`src/rtl/aes_key_expand_ctrl.sv`:
```
// Sequential AES-128/192/256 key expansion: one round-key word per clock into a 64x32 register file.
// Optional nr output port enabled by defining AES_KEY_EXPAND_NR_OUT_EN.
module aes_key_expand_ctrl #(
  parameter int unsigned ADDR_W = 6,
  parameter int unsigned DATA_W = 32
) (
  input  logic              clk,
  input  logic              rst,
  input  logic              start,
  input  logic [1:0]        key_len,
  input  logic [255:0]      key_in,
  input  logic [DATA_W-1:0] sub_out,
  output logic [DATA_W-1:0] sub_in,
  output logic              wr_en,
  output logic [ADDR_W-1:0] wr_addr,
  output logic [DATA_W-1:0] wr_data,
  output logic              busy,
  output logic              done
`ifdef AES_KEY_EXPAND_NR_OUT_EN
  ,
  output logic [3:0]        nr
`endif
);

  typedef enum logic [1:0] {IDLE, LOAD, EXPAND, FIN} state_e;

  state_e              state_q, state_d;
  logic [255:0]        key_q, key_d;
  logic [DATA_W-1:0]   win_q [8];
  logic [DATA_W-1:0]   win_d [8];
  logic [ADDR_W-1:0]   i_q, i_d, last_q, last_d;
  logic [2:0]          j_q, j_d, nkm1_q, nkm1_d;
  logic [7:0]          rcon_q, rcon_d;
  logic                wr_en_q, wr_en_d, busy_q, busy_d, done_q, done_d;
  logic [ADDR_W-1:0]   wr_addr_q, wr_addr_d;
  logic [DATA_W-1:0]   wr_data_q, wr_data_d;
  logic [DATA_W-1:0]   temp, wnew;
  logic                emit;
  logic [2:0]          nkm1_dec;
  logic [ADDR_W-1:0]   last_dec;

  assign wr_en   = wr_en_q;
  assign wr_addr = wr_addr_q;
  assign wr_data = wr_data_q;
  assign busy    = busy_q;
  assign done    = done_q;

  always_comb begin
    case (key_len)
      2'd1:    begin nkm1_dec = 3'd5; last_dec = ADDR_W'(51); end
      2'd2:    begin nkm1_dec = 3'd7; last_dec = ADDR_W'(59); end
      default: begin nkm1_dec = 3'd3; last_dec = ADDR_W'(43); end
    endcase
  end

  // Word 0 is emitted straight from key_in on the start edge so it lands in cycle 1;
  // the latched key is then shifted left one word per LOAD cycle.
  always_comb begin
    state_d   = state_q;
    key_d     = key_q;
    win_d     = win_q;
    i_d       = i_q;
    j_d       = j_q;
    last_d    = last_q;
    nkm1_d    = nkm1_q;
    rcon_d    = rcon_q;
    wr_en_d   = 1'b0;
    busy_d    = 1'b0;
    done_d    = 1'b0;
    wr_addr_d = wr_addr_q;
    wr_data_d = wr_data_q;
    sub_in    = '0;
    temp      = win_q[0];
    wnew      = '0;
    emit      = 1'b0;

    unique case (state_q)
      IDLE: begin
        if (start) begin
          nkm1_d    = nkm1_dec;
          last_d    = last_dec;
          key_d     = key_in << 32;
          wnew      = key_in[255:224];
          emit      = 1'b1;
          wr_addr_d = '0;
          i_d       = ADDR_W'(1);
          j_d       = 3'd1;
          rcon_d    = 8'h01;
          state_d   = LOAD;
        end
      end
      LOAD: begin
        wnew      = key_q[255:224];
        key_d     = key_q << 32;
        emit      = 1'b1;
        wr_addr_d = i_q;
        i_d       = i_q + ADDR_W'(1);
        j_d       = (j_q == nkm1_q) ? 3'd0 : j_q + 3'd1;
        if (j_q == nkm1_q) state_d = EXPAND;
      end
      EXPAND: begin
        if (j_q == 3'd0) begin
          sub_in = {win_q[0][23:0], win_q[0][31:24]};
          temp   = sub_out ^ {rcon_q, 24'h0};
          rcon_d = {rcon_q[6:0], 1'b0} ^ (rcon_q[7] ? 8'h1B : 8'h00);
        end else if (nkm1_q == 3'd7 && j_q == 3'd4) begin
          sub_in = win_q[0];
          temp   = sub_out;
        end else begin
          sub_in = win_q[0];
        end
        // win_q[Nk-1] holds w[i-Nk]
        wnew      = win_q[nkm1_q] ^ temp;
        emit      = 1'b1;
        wr_addr_d = i_q;
        i_d       = i_q + ADDR_W'(1);
        j_d       = (j_q == nkm1_q) ? 3'd0 : j_q + 3'd1;
        if (i_q == last_q) state_d = FIN;
      end
      FIN: begin
        done_d  = 1'b1;
        state_d = IDLE;
      end
    endcase

    if (emit) begin
      win_d[0] = wnew;
      for (int unsigned k = 1; k < 8; k++) win_d[k] = win_q[k-1];
      wr_en_d   = 1'b1;
      busy_d    = 1'b1;
      wr_data_d = wnew;
    end
  end

  always_ff @(posedge clk) begin
    if (rst) begin
      state_q   <= IDLE;
      key_q     <= '0;
      for (int unsigned k = 0; k < 8; k++) win_q[k] <= '0;
      i_q       <= '0;
      j_q       <= '0;
      last_q    <= '0;
      nkm1_q    <= '0;
      rcon_q    <= 8'h01;
      wr_en_q   <= 1'b0;
      busy_q    <= 1'b0;
      done_q    <= 1'b0;
      wr_addr_q <= '0;
      wr_data_q <= '0;
    end else begin
      state_q   <= state_d;
      key_q     <= key_d;
      win_q     <= win_d;
      i_q       <= i_d;
      j_q       <= j_d;
      last_q    <= last_d;
      nkm1_q    <= nkm1_d;
      rcon_q    <= rcon_d;
      wr_en_q   <= wr_en_d;
      busy_q    <= busy_d;
      done_q    <= done_d;
      wr_addr_q <= wr_addr_d;
      wr_data_q <= wr_data_d;
    end
  end

`ifdef AES_KEY_EXPAND_NR_OUT_EN
  logic [3:0] nr_q;
  assign nr = nr_q;

  always_ff @(posedge clk) begin
    if (rst) begin
      nr_q <= '0;
    end else if (state_q == IDLE && start) begin
      nr_q <= (key_len == 2'd2) ? 4'd14 : (key_len == 2'd1) ? 4'd12 : 4'd10;
    end
  end
`endif

endmodule

```
`config.mk`:
```
export PLATFORM = ihp-sg13g2
export DESIGN_NAME = aes_key_expand_ctrl
export DESIGN_NICKNAME = d
export VERILOG_FILES = /design/src/rtl/aes_key_expand_ctrl.sv
export SDC_FILE = /design/constraint.sdc
export NUM_CORES = 1
export LEC_CHECK = 0
export ABC_AREA = 1
export BUFFER_PORTS_ARGS = -buffer_cell sg13g2_buf_2
export CAP_MARGIN = 30
export CORE_MARGIN = 24
export CORE_UTILIZATION = 40
export DETAILED_ROUTE_END_ITERATION = 7
export SYNTH_ARGS = -nofsm -noshare
export SYNTH_HDL_FRONTEND = slang
export SYNTH_SLANG_ARGS = --single-unit
```
`constraint.sdc`:
```
create_clock -name clk -period 1.8 [get_ports clk]
set_input_delay 0.45 -clock clk [delete_from_list [all_inputs] [get_ports clk]]
set_output_delay 0.45 -clock clk [all_outputs]
set_load 0.01 [all_outputs]
```
`ihp-sg13g2_excerpts/config.mk`:
```
# Some lines of ihp-sg13g2/config.mk
# The design's config.mk overrides what is set with ?=.
export DONT_USE_CELLS += \
sg13g2_lgcp_1 \
sg13g2_sighold \
sg13g2_slgcp_1 \
sg13g2_dfrbp_2
export IO_PLACER_V ?= Metal2
export IO_PLACER_H ?= Metal3
export CORE_MARGIN ?= 17.5
export PLACE_DENSITY ?= 0.65
export MIN_ROUTING_LAYER    ?= Metal2
export MAX_ROUTING_LAYER    ?= Metal5
```
`ihp-sg13g2_excerpts/tech.lef`:
```
# Some lines of ihp-sg13g2/lef/sg13g2_tech.lef
LAYER Metal2
  TYPE ROUTING ;
  DIRECTION VERTICAL ;
  PITCH 0.48 ;
  WIDTH 0.20 ;
END Metal2
LAYER Metal3
  TYPE ROUTING ;
  DIRECTION HORIZONTAL ;
  PITCH 0.42 ;
  WIDTH 0.20 ;
END Metal3
LAYER Metal4
  TYPE ROUTING ;
  DIRECTION VERTICAL ;
  PITCH 0.48 ;
  WIDTH 0.20 ;
END Metal4
LAYER Metal5
  TYPE ROUTING ;
  DIRECTION HORIZONTAL ;
  PITCH 0.42 ;
  WIDTH 0.20 ;
END Metal5
# Some lines of ihp-sg13g2/lef/sg13g2_stdcell.lef
SITE CoreSite
  CLASS CORE ;
  SIZE 0.48 BY 3.78 ;
END CoreSite
```
`ihp-sg13g2_excerpts/setRC.tcl`:
```
# Some lines of ihp-sg13g2/setRC.tcl
# Resistance in kohm and capacitance in pF, per um of wire. Final timing uses extracted values instead.
set_layer_rc -layer Metal2 -resistance 2.53519E-03 -capacitance 1.69121E-04
set_layer_rc -layer Metal3 -resistance 1.54329E-03 -capacitance 1.82832E-04
set_layer_rc -layer Metal4 -resistance 6.31424E-04 -capacitance 1.66454E-04
set_layer_rc -layer Metal5 -resistance 6.84051E-04 -capacitance 8.57431E-05
set_wire_rc -signal -resistance 2.07259E-03 -capacitance 1.73072E-04
set_wire_rc -clock -resistance 2.48603E-03 -capacitance 1.44812E-04
```
`ihp-sg13g2_excerpts/cells.lib`:
```
/* Parts of the Liberty data used for synthesis and timing (excerpt, values as in the source). It
   holds, for a selection of cell families, the type with the most instances after synthesis. Some
   cells of the worst setup path after synthesis are included. Some of that path's arcs have their
   delay table, in full. Everything else is left out. */
/* ihp-sg13g2/lib/sg13g2_stdcell_typ_1p20V_25C.lib */
library (sg13g2_stdcell_typ_1p20V_25C) {
  delay_model : table_lookup;
  capacitive_load_unit (1,pf);
  leakage_power_unit : "1pW";
  time_unit : "1ns";
  voltage_unit : "1V";
  nom_temperature : 25;
  nom_voltage : 1.2;
  operating_conditions (sg13g2_stdcell_typ_1p20V_25C) {
    process : 1;
    temperature : 25;
    voltage : 1.2;
  }
  lu_table_template (TIMING_DELAY_7x7ds1) {
    variable_1 : input_net_transition;
    variable_2 : total_output_net_capacitance;
  }
  cell (sg13g2_a21oi_1) {
    area : 9.072;
    cell_leakage_power : 114.477;
    pin (Y) {
      direction : "output";
      function : "!((A1*A2)+B1)";
    }
    pin (A1) {
      direction : "input";
      capacitance : 0.00301392;
      rise_capacitance : 0.00298592;
      fall_capacitance : 0.00304192;
    }
    pin (A2) {
      direction : "input";
      capacitance : 0.00304949;
      rise_capacitance : 0.00309582;
      fall_capacitance : 0.00300316;
    }
    pin (B1) {
      direction : "input";
      capacitance : 0.00287829;
      rise_capacitance : 0.0029488;
      fall_capacitance : 0.00280779;
    }
  }
  cell (sg13g2_buf_4) {
    area : 14.5152;
    pin (X) {
      direction : "output";
      function : "A";
      timing () {
        related_pin : "A";
        timing_sense : positive_unate;
        timing_type : combinational;
        cell_rise (TIMING_DELAY_7x7ds1) {
          index_1 ("0.0186, 0.0966, 0.174, 0.3294, 0.6408, 1.263, 2.5074");
          index_2 ("0.001, 0.0936, 0.156, 0.2592, 0.432, 0.72, 1.2");
          values ( \
            "0.0708627, 0.146472, 0.190494, 0.262318, 0.382614, 0.582578, 0.915767", \
            "0.112562, 0.189354, 0.233147, 0.305124, 0.425221, 0.625319, 0.958699", \
            "0.142069, 0.221334, 0.264958, 0.336668, 0.456993, 0.657009, 0.989728", \
            "0.186016, 0.270647, 0.313167, 0.384914, 0.504516, 0.704125, 1.03711", \
            "0.250398, 0.343617, 0.387176, 0.458528, 0.576566, 0.774763, 1.10751", \
            "0.343592, 0.452729, 0.497676, 0.567669, 0.685707, 0.882699, 1.21466", \
            "0.476174, 0.609273, 0.659483, 0.731131, 0.84833, 1.04444, 1.3752" \
          );
        }
      }
    }
    pin (A) {
      direction : "input";
      capacitance : 0.00370215;
      rise_capacitance : 0.0038592;
      fall_capacitance : 0.00354511;
    }
  }
  cell (sg13g2_dfrbpq_1) {
    area : 48.9888;
    cell_leakage_power : 510.516;
    pin (Q) {
      direction : "output";
      function : "IQ";
    }
    pin (CLK) {
      direction : "input";
      capacitance : 0.00276968;
      rise_capacitance : 0.00296935;
      fall_capacitance : 0.00253673;
    }
    pin (D) {
      direction : "input";
      capacitance : 0.00141962;
      rise_capacitance : 0.00140953;
      fall_capacitance : 0.00142972;
    }
    pin (RESET_B) {
      direction : "input";
      capacitance : 0.00508666;
      rise_capacitance : 0.00509659;
      fall_capacitance : 0.00507838;
    }
    ff (IQ,IQN) {
      clear : "RESET_B'";
      clocked_on : "CLK";
      next_state : "D";
    }
  }
  cell (sg13g2_inv_1) {
    area : 5.4432;
    cell_leakage_power : 63.0032;
    pin (Y) {
      direction : "output";
      function : "!(A)";
    }
    pin (A) {
      direction : "input";
      capacitance : 0.00286745;
      rise_capacitance : 0.0029192;
      fall_capacitance : 0.00281571;
    }
  }
  cell (sg13g2_nand2_1) {
    area : 7.2576;
    cell_leakage_power : 81.2456;
    pin (Y) {
      direction : "output";
      function : "!(A*B)";
    }
    pin (A) {
      direction : "input";
      capacitance : 0.00288593;
      rise_capacitance : 0.00292764;
      fall_capacitance : 0.00284422;
    }
    pin (B) {
      direction : "input";
      capacitance : 0.00297812;
      rise_capacitance : 0.00309603;
      fall_capacitance : 0.0028602;
    }
  }
  cell (sg13g2_o21ai_1) {
    area : 9.072;
    cell_leakage_power : 126.64;
    pin (Y) {
      direction : "output";
      function : "!((A1+A2)*B1)";
      timing () {
        related_pin : "A2";
        timing_sense : negative_unate;
        timing_type : combinational;
        cell_fall (TIMING_DELAY_7x7ds1) {
          index_1 ("0.0186, 0.0966, 0.174, 0.3294, 0.6408, 1.263, 2.5074");
          index_2 ("0.001, 0.0234, 0.039, 0.0648, 0.108, 0.18, 0.3");
          values ( \
            "0.0393224, 0.133673, 0.19786, 0.304057, 0.481726, 0.777599, 1.27088", \
            "0.0625656, 0.168741, 0.233757, 0.340186, 0.518086, 0.81456, 1.30742", \
            "0.0752713, 0.197652, 0.26575, 0.373535, 0.551716, 0.848064, 1.34173", \
            "0.0903018, 0.244209, 0.320506, 0.435625, 0.617644, 0.914489, 1.40805", \
            "0.105905, 0.314431, 0.408094, 0.540585, 0.739224, 1.04678, 1.54334", \
            "0.119384, 0.412472, 0.536391, 0.703169, 0.938571, 1.28172, 1.80436", \
            "0.127418, 0.532428, 0.707497, 0.935265, 1.23622, 1.65535, 2.25106" \
          );
        }
      }
    }
    pin (A1) {
      direction : "input";
      capacitance : 0.00337155;
      rise_capacitance : 0.00346418;
      fall_capacitance : 0.00327892;
    }
    pin (A2) {
      direction : "input";
      capacitance : 0.0033406;
      rise_capacitance : 0.00352754;
      fall_capacitance : 0.00315366;
    }
    pin (B1) {
      direction : "input";
      capacitance : 0.00320963;
      rise_capacitance : 0.00329962;
      fall_capacitance : 0.00311964;
    }
  }
}
```
# Cells and area after synthesis, for the excerpt's cell types
# synth_cell_usage
cell_type,count,area_um2
a21oi_1,726,6586.3
o21ai_1,578,5243.6
dfrbpq_1,510,24984.3
nand2_1,373,2707.1
inv_1,240,1306.4
buf_4,48,696.7
types not in the excerpt (23),956,8894.7
all cells,3431,50419.0

# Cell delays on the worst setup path before layout
# OpenSTA, ideal clock, no wires.
# synth_path_start
path_kind,register to output
launch_clk_at_ns,0.0000
# synth_arcs
cell_type,pins,edges,input_transition_ns,load_cap_pF,arc_delay_ns,out_arrival_ns
dfrbpq_1,CLK->Q,rise->rise,0.0000,0.0027,0.1522,0.1522
buf_2,A->X,rise->rise,0.0235,0.0222,0.0909,0.2430
nor2_1,A->Y,rise->fall,0.0562,0.0057,0.0507,0.2937
nand2_1,A->Y,fall->rise,0.0355,0.0039,0.0361,0.3298
buf_4,A->X,rise->rise,0.0335,0.0373,0.1085,0.4383
buf_4,A->X,rise->rise,0.0540,0.0318,0.1151,0.5534
buf_4,A->X,rise->rise,0.0494,0.0301,0.1112,0.6647
buf_2,A->X,rise->rise,0.0478,0.0353,0.1228,0.7875
o21ai_1,A2->Y,rise->fall,0.0821,0.0028,0.0666,0.8542
a21oi_1,B1->Y,fall->rise,0.0509,0.0100,0.1106,0.9647
# synth_path_end
arrival_time_ns,0.9647
t_required_ns,1.3500
setup_slack_ns,0.3853

==> results by group <==
Min path
  • Origin of the worst min-delay path: win_q[28]
  • Class of the worst hold path: reg -> reg

Floorplan
  • TAP cells: 0
  • I/O pins: ~370
  • Core Footprint: approximately 120000 um^2
  • FP Rows: 93
  • Die X: 403 um
  • Starting density of the core: between 40% and 50%
  • DIE HEIGHT: 403 um
  • Die ar.: 162000 um^2

Critical path
  • Max Fanout on Critical Path: 7
  • Worst setup path category: reg -> out
  • Crit. End Element: output port
  • Setup crit start: j_q[1]
  • Worst EP arrival: 1.28 ns
  • Req. time, crit path: 1.35 ns
  • Worst setup SP type: flip-flop
  • FF-to-FF Start: nkm1_q[0]

STA
  • Final Hold Fails: 0
  • Slew Viols, Final: 0
  • Worst slew pin tran: 0.364 ns
  • Endpoints failing setup: 0
  • Fin crit period: about 1.7 ns
  • Final period utilization: between 90% and 100%
  • Post-route setup slack: approximately 0.067 ns
  • Unrepaired setup endpoints after global routing: true
  • Maximum clock rate: about 0.58 GHz
  • Max-fanout violation count: 1
  • Worst rel slew slack: between 80% and 90%
  • Clk_skew: approximately 0.012 ns
  • Fin Setup TNS: 0 ns

Layout
  • Ant diodes: 0
  • Share of cells above drive strength 1: between 10% and 20%
  • Final Core Density: approximately half
  • # nets final: between 4000 and 5000
  • Final cell count without fillers: around 4600
  • Number of fill cells: between 7000 and 8000
  • Synth-to-layout area growth: 24.0%

Logic synthesis
  • Synth area leaders: dfrbpq_1 50%, a21oi_1 13%, o21ai_1 10%
  • Warnings from Yosys: 1
  • Synthesized netlist cell count: ~3400
  • Top-count cell post-synth: a21oi_1
  • Avg Cell Area, Syn: ~15 um^2
  • Leading area contributor after synthesis: dfrbpq_1
  • Post-Syn Area: between 50000 and 60000 um^2
  • Synth cell count leaders: 726 x a21oi_1, 578 x o21ai_1, 510 x dfrbpq_1
  • Primary FF master, synth: dfrbpq_1
  • Number of library cell types mapped by synthesis: 29
  • Post-synthesis sequential area ratio: around 50%
  • Synth Register Bits: ~500
  • Area share of the largest cell type after synthesis: 49.6%

Placement
  • Port bufs: ~370
  • DP HPWL: 109000 um
  • Pre-CTS WS: -0.000258 ns
  • Placed instance count: between 4000 and 5000
  • Gp weighted congestion: 0.583

Flow run
  • MaxCap Viol Count: 0

Drt
  • Vias per cell: roughly 5.7
  • DR iter-0 viols: 1527
  • Metal4 wire length: between 4000 and 5000 um
  • Wire length on Metal2: 67000 um
  • DR WL/cell: approximately 29 um
  • DRC Markers: 0
  • Vias: around 26000
  • TritonRoute pass-1 iters: 5
  • Aggregate routed wire length: roughly 130000 um
  • Metal3 wire length: approximately 60000 um
  • ANT nets after route: 0

GRT
  • Initial antenna violation count: 0
  • Pin count of the biggest net entering global routing: 17
  • GR Overflow Total: 0
  • First-pass GRT wire length: around 190000 um
  • Vias in the first global route: 26400
  • GRT Overall Usage: 10.4%

Outcome
  • Failing checks: fanout limit
  • Status: finished, violations left

Clock network
  • Clock sink total: 510
  • Clock slew at reported path FFs: approximately 0.03 ns
  • CTS tree: built
  • CTS Hold Bufs: 0
  • Root Buffer Master: buf_16
  • Skew-Pair Late Insertion Delay: ~0.33 ns
  • CTS max path bufs: 3
  • CTS buffer count: slightly above 80
  • H-tree depth: 4

Pwr
  • P_sw: approximately 14000 uW
  • Reg power frac: about half
  • Combinational share of power: about 29%
  • Maximum vdd drop: 48500 uV
  • Power density cells: roughly 720 nW/um^2
  • Clock share of power: ~22%
  • Overall Power: roughly 45000 uW
  • Net Sw Frac: between 30% and 40%
  • P_int: ~32000 uW
  • Pleak: approximately 4.2 uW
==> per-layer routing <==
layer,part of all wire [%],track usage (%)
Metal2,50,24.6
Metal5,0.064,0
Metal3,46,17.6
Metal4,3.0,0.187
==> layout by cell type (no fill, tap or decap), types with 3 or more instances in the layout <==
cell type,instances
xor2_1,3
inv_4,3
nand2_2,8
dfrbpq_2,4
nand2b_1,18
inv_2,7
nand2_1,372
a21oi_1,717
buf_1,429
nor3_1,8
nor2_1,93
tiehi,510
a221oi_1,34
a22oi_1,35
buf_16,82
buf_8,29
dfrbpq_1,506
buf_2,447
o21ai_1,578
nor2_2,5
nand3_1,193
inv_1,238
buf_4,22
nor2b_1,210
a21oi_2,10
xnor2_1,18
==> layout make-up <==
type                       instances  area (um^2)  area share (%)
clock buffer                      81         3670            5.88
clock inverter                     1         7.26          0.0116
inverter                         247         1370            2.19
multi-input combinational       2307        20500            32.9
sequential                       510        25000            40.0
tie                              510         3700            5.92
timing repair buffer             928         8220            13.1
==> power by group through the flow <==
| stage | sequential [uW] | clock [uW] | combinational (uW) |
|---|---|---|---|
| 3_3_place_gp | 22100 | 0 | 12500 |
| 6_report | 22000 | 10000 | 13200 |
| 3_5_place_dp | 22100 | 0 | 12800 |
| 4_1_cts | 22000 | 10100 | 12900 |
| 5_1_grt | 22300 | 10500 | 14700 |
| 2_1_floorplan | 21100 | 0 | 9090 |
==> state kept, by name (all words and copies together) (netlist names), 2 cells and up <==
signal   cells
wr_data     32
nkm1_q       2
state_q      2
key_q      224
i_q          6
win_q      224
wr_addr      6
rcon_q       8
j_q          3
==> cells by family (layout without fill, tap and decap cells) <==
logic type | count (synthesis) | count (layout) | share of synthesized area, %
XOR/XNOR | 21 | 21 | 0.605
flip-flops | 510 | 510 | 49.6
AO/OA/AOI/OAI | 1374 | 1374 | 25.2
AND/OR/NAND/NOR | 912 | 912 | 14.8
buffers and inverters | 613 | 1257 | 9.81
other | 1 | 510 | 0.0144
==> stage by stage <==
stage / instance area, um^2 / hold WS [ns]
global route: 62500 / 0.253
detailed placement: 58600 / 0.279
finish: 62500 / 0.286
floorplan: 54100 / 0.267
CTS: 62400 / 0.231
global placement: 58500 / 0.277
==> worst paths after layout <==
kind / slack (ns) / depth (start not counted) / end
setup / recovery: 0.07 / 8 / sub_in[1]
hold / removal: 0.29 / 2 / win_q[28]
setup reg to reg: 0.12 / 9 / wr_data[23]
hold reg to reg: 0.29 / 2 / win_q[28]
==> worst max-delay path, stage by stage, from the launching register on <==
cell and delay, ns:
dfrbpq_2 0.18, nor2_2 0.07, nand2_2 0.08, buf_8 0.10, buf_4 0.10, buf_2 0.09
o21ai_1 0.14, a21oi_2 0.08, buf_2 0.11
==> timing repair <==
item	CTS	global route
pin swaps	2	6
setup endpoints to repair	32	38
gates resized for setup	26	18
setup buffers	3	7
Power figures use the tool's default switching activity.
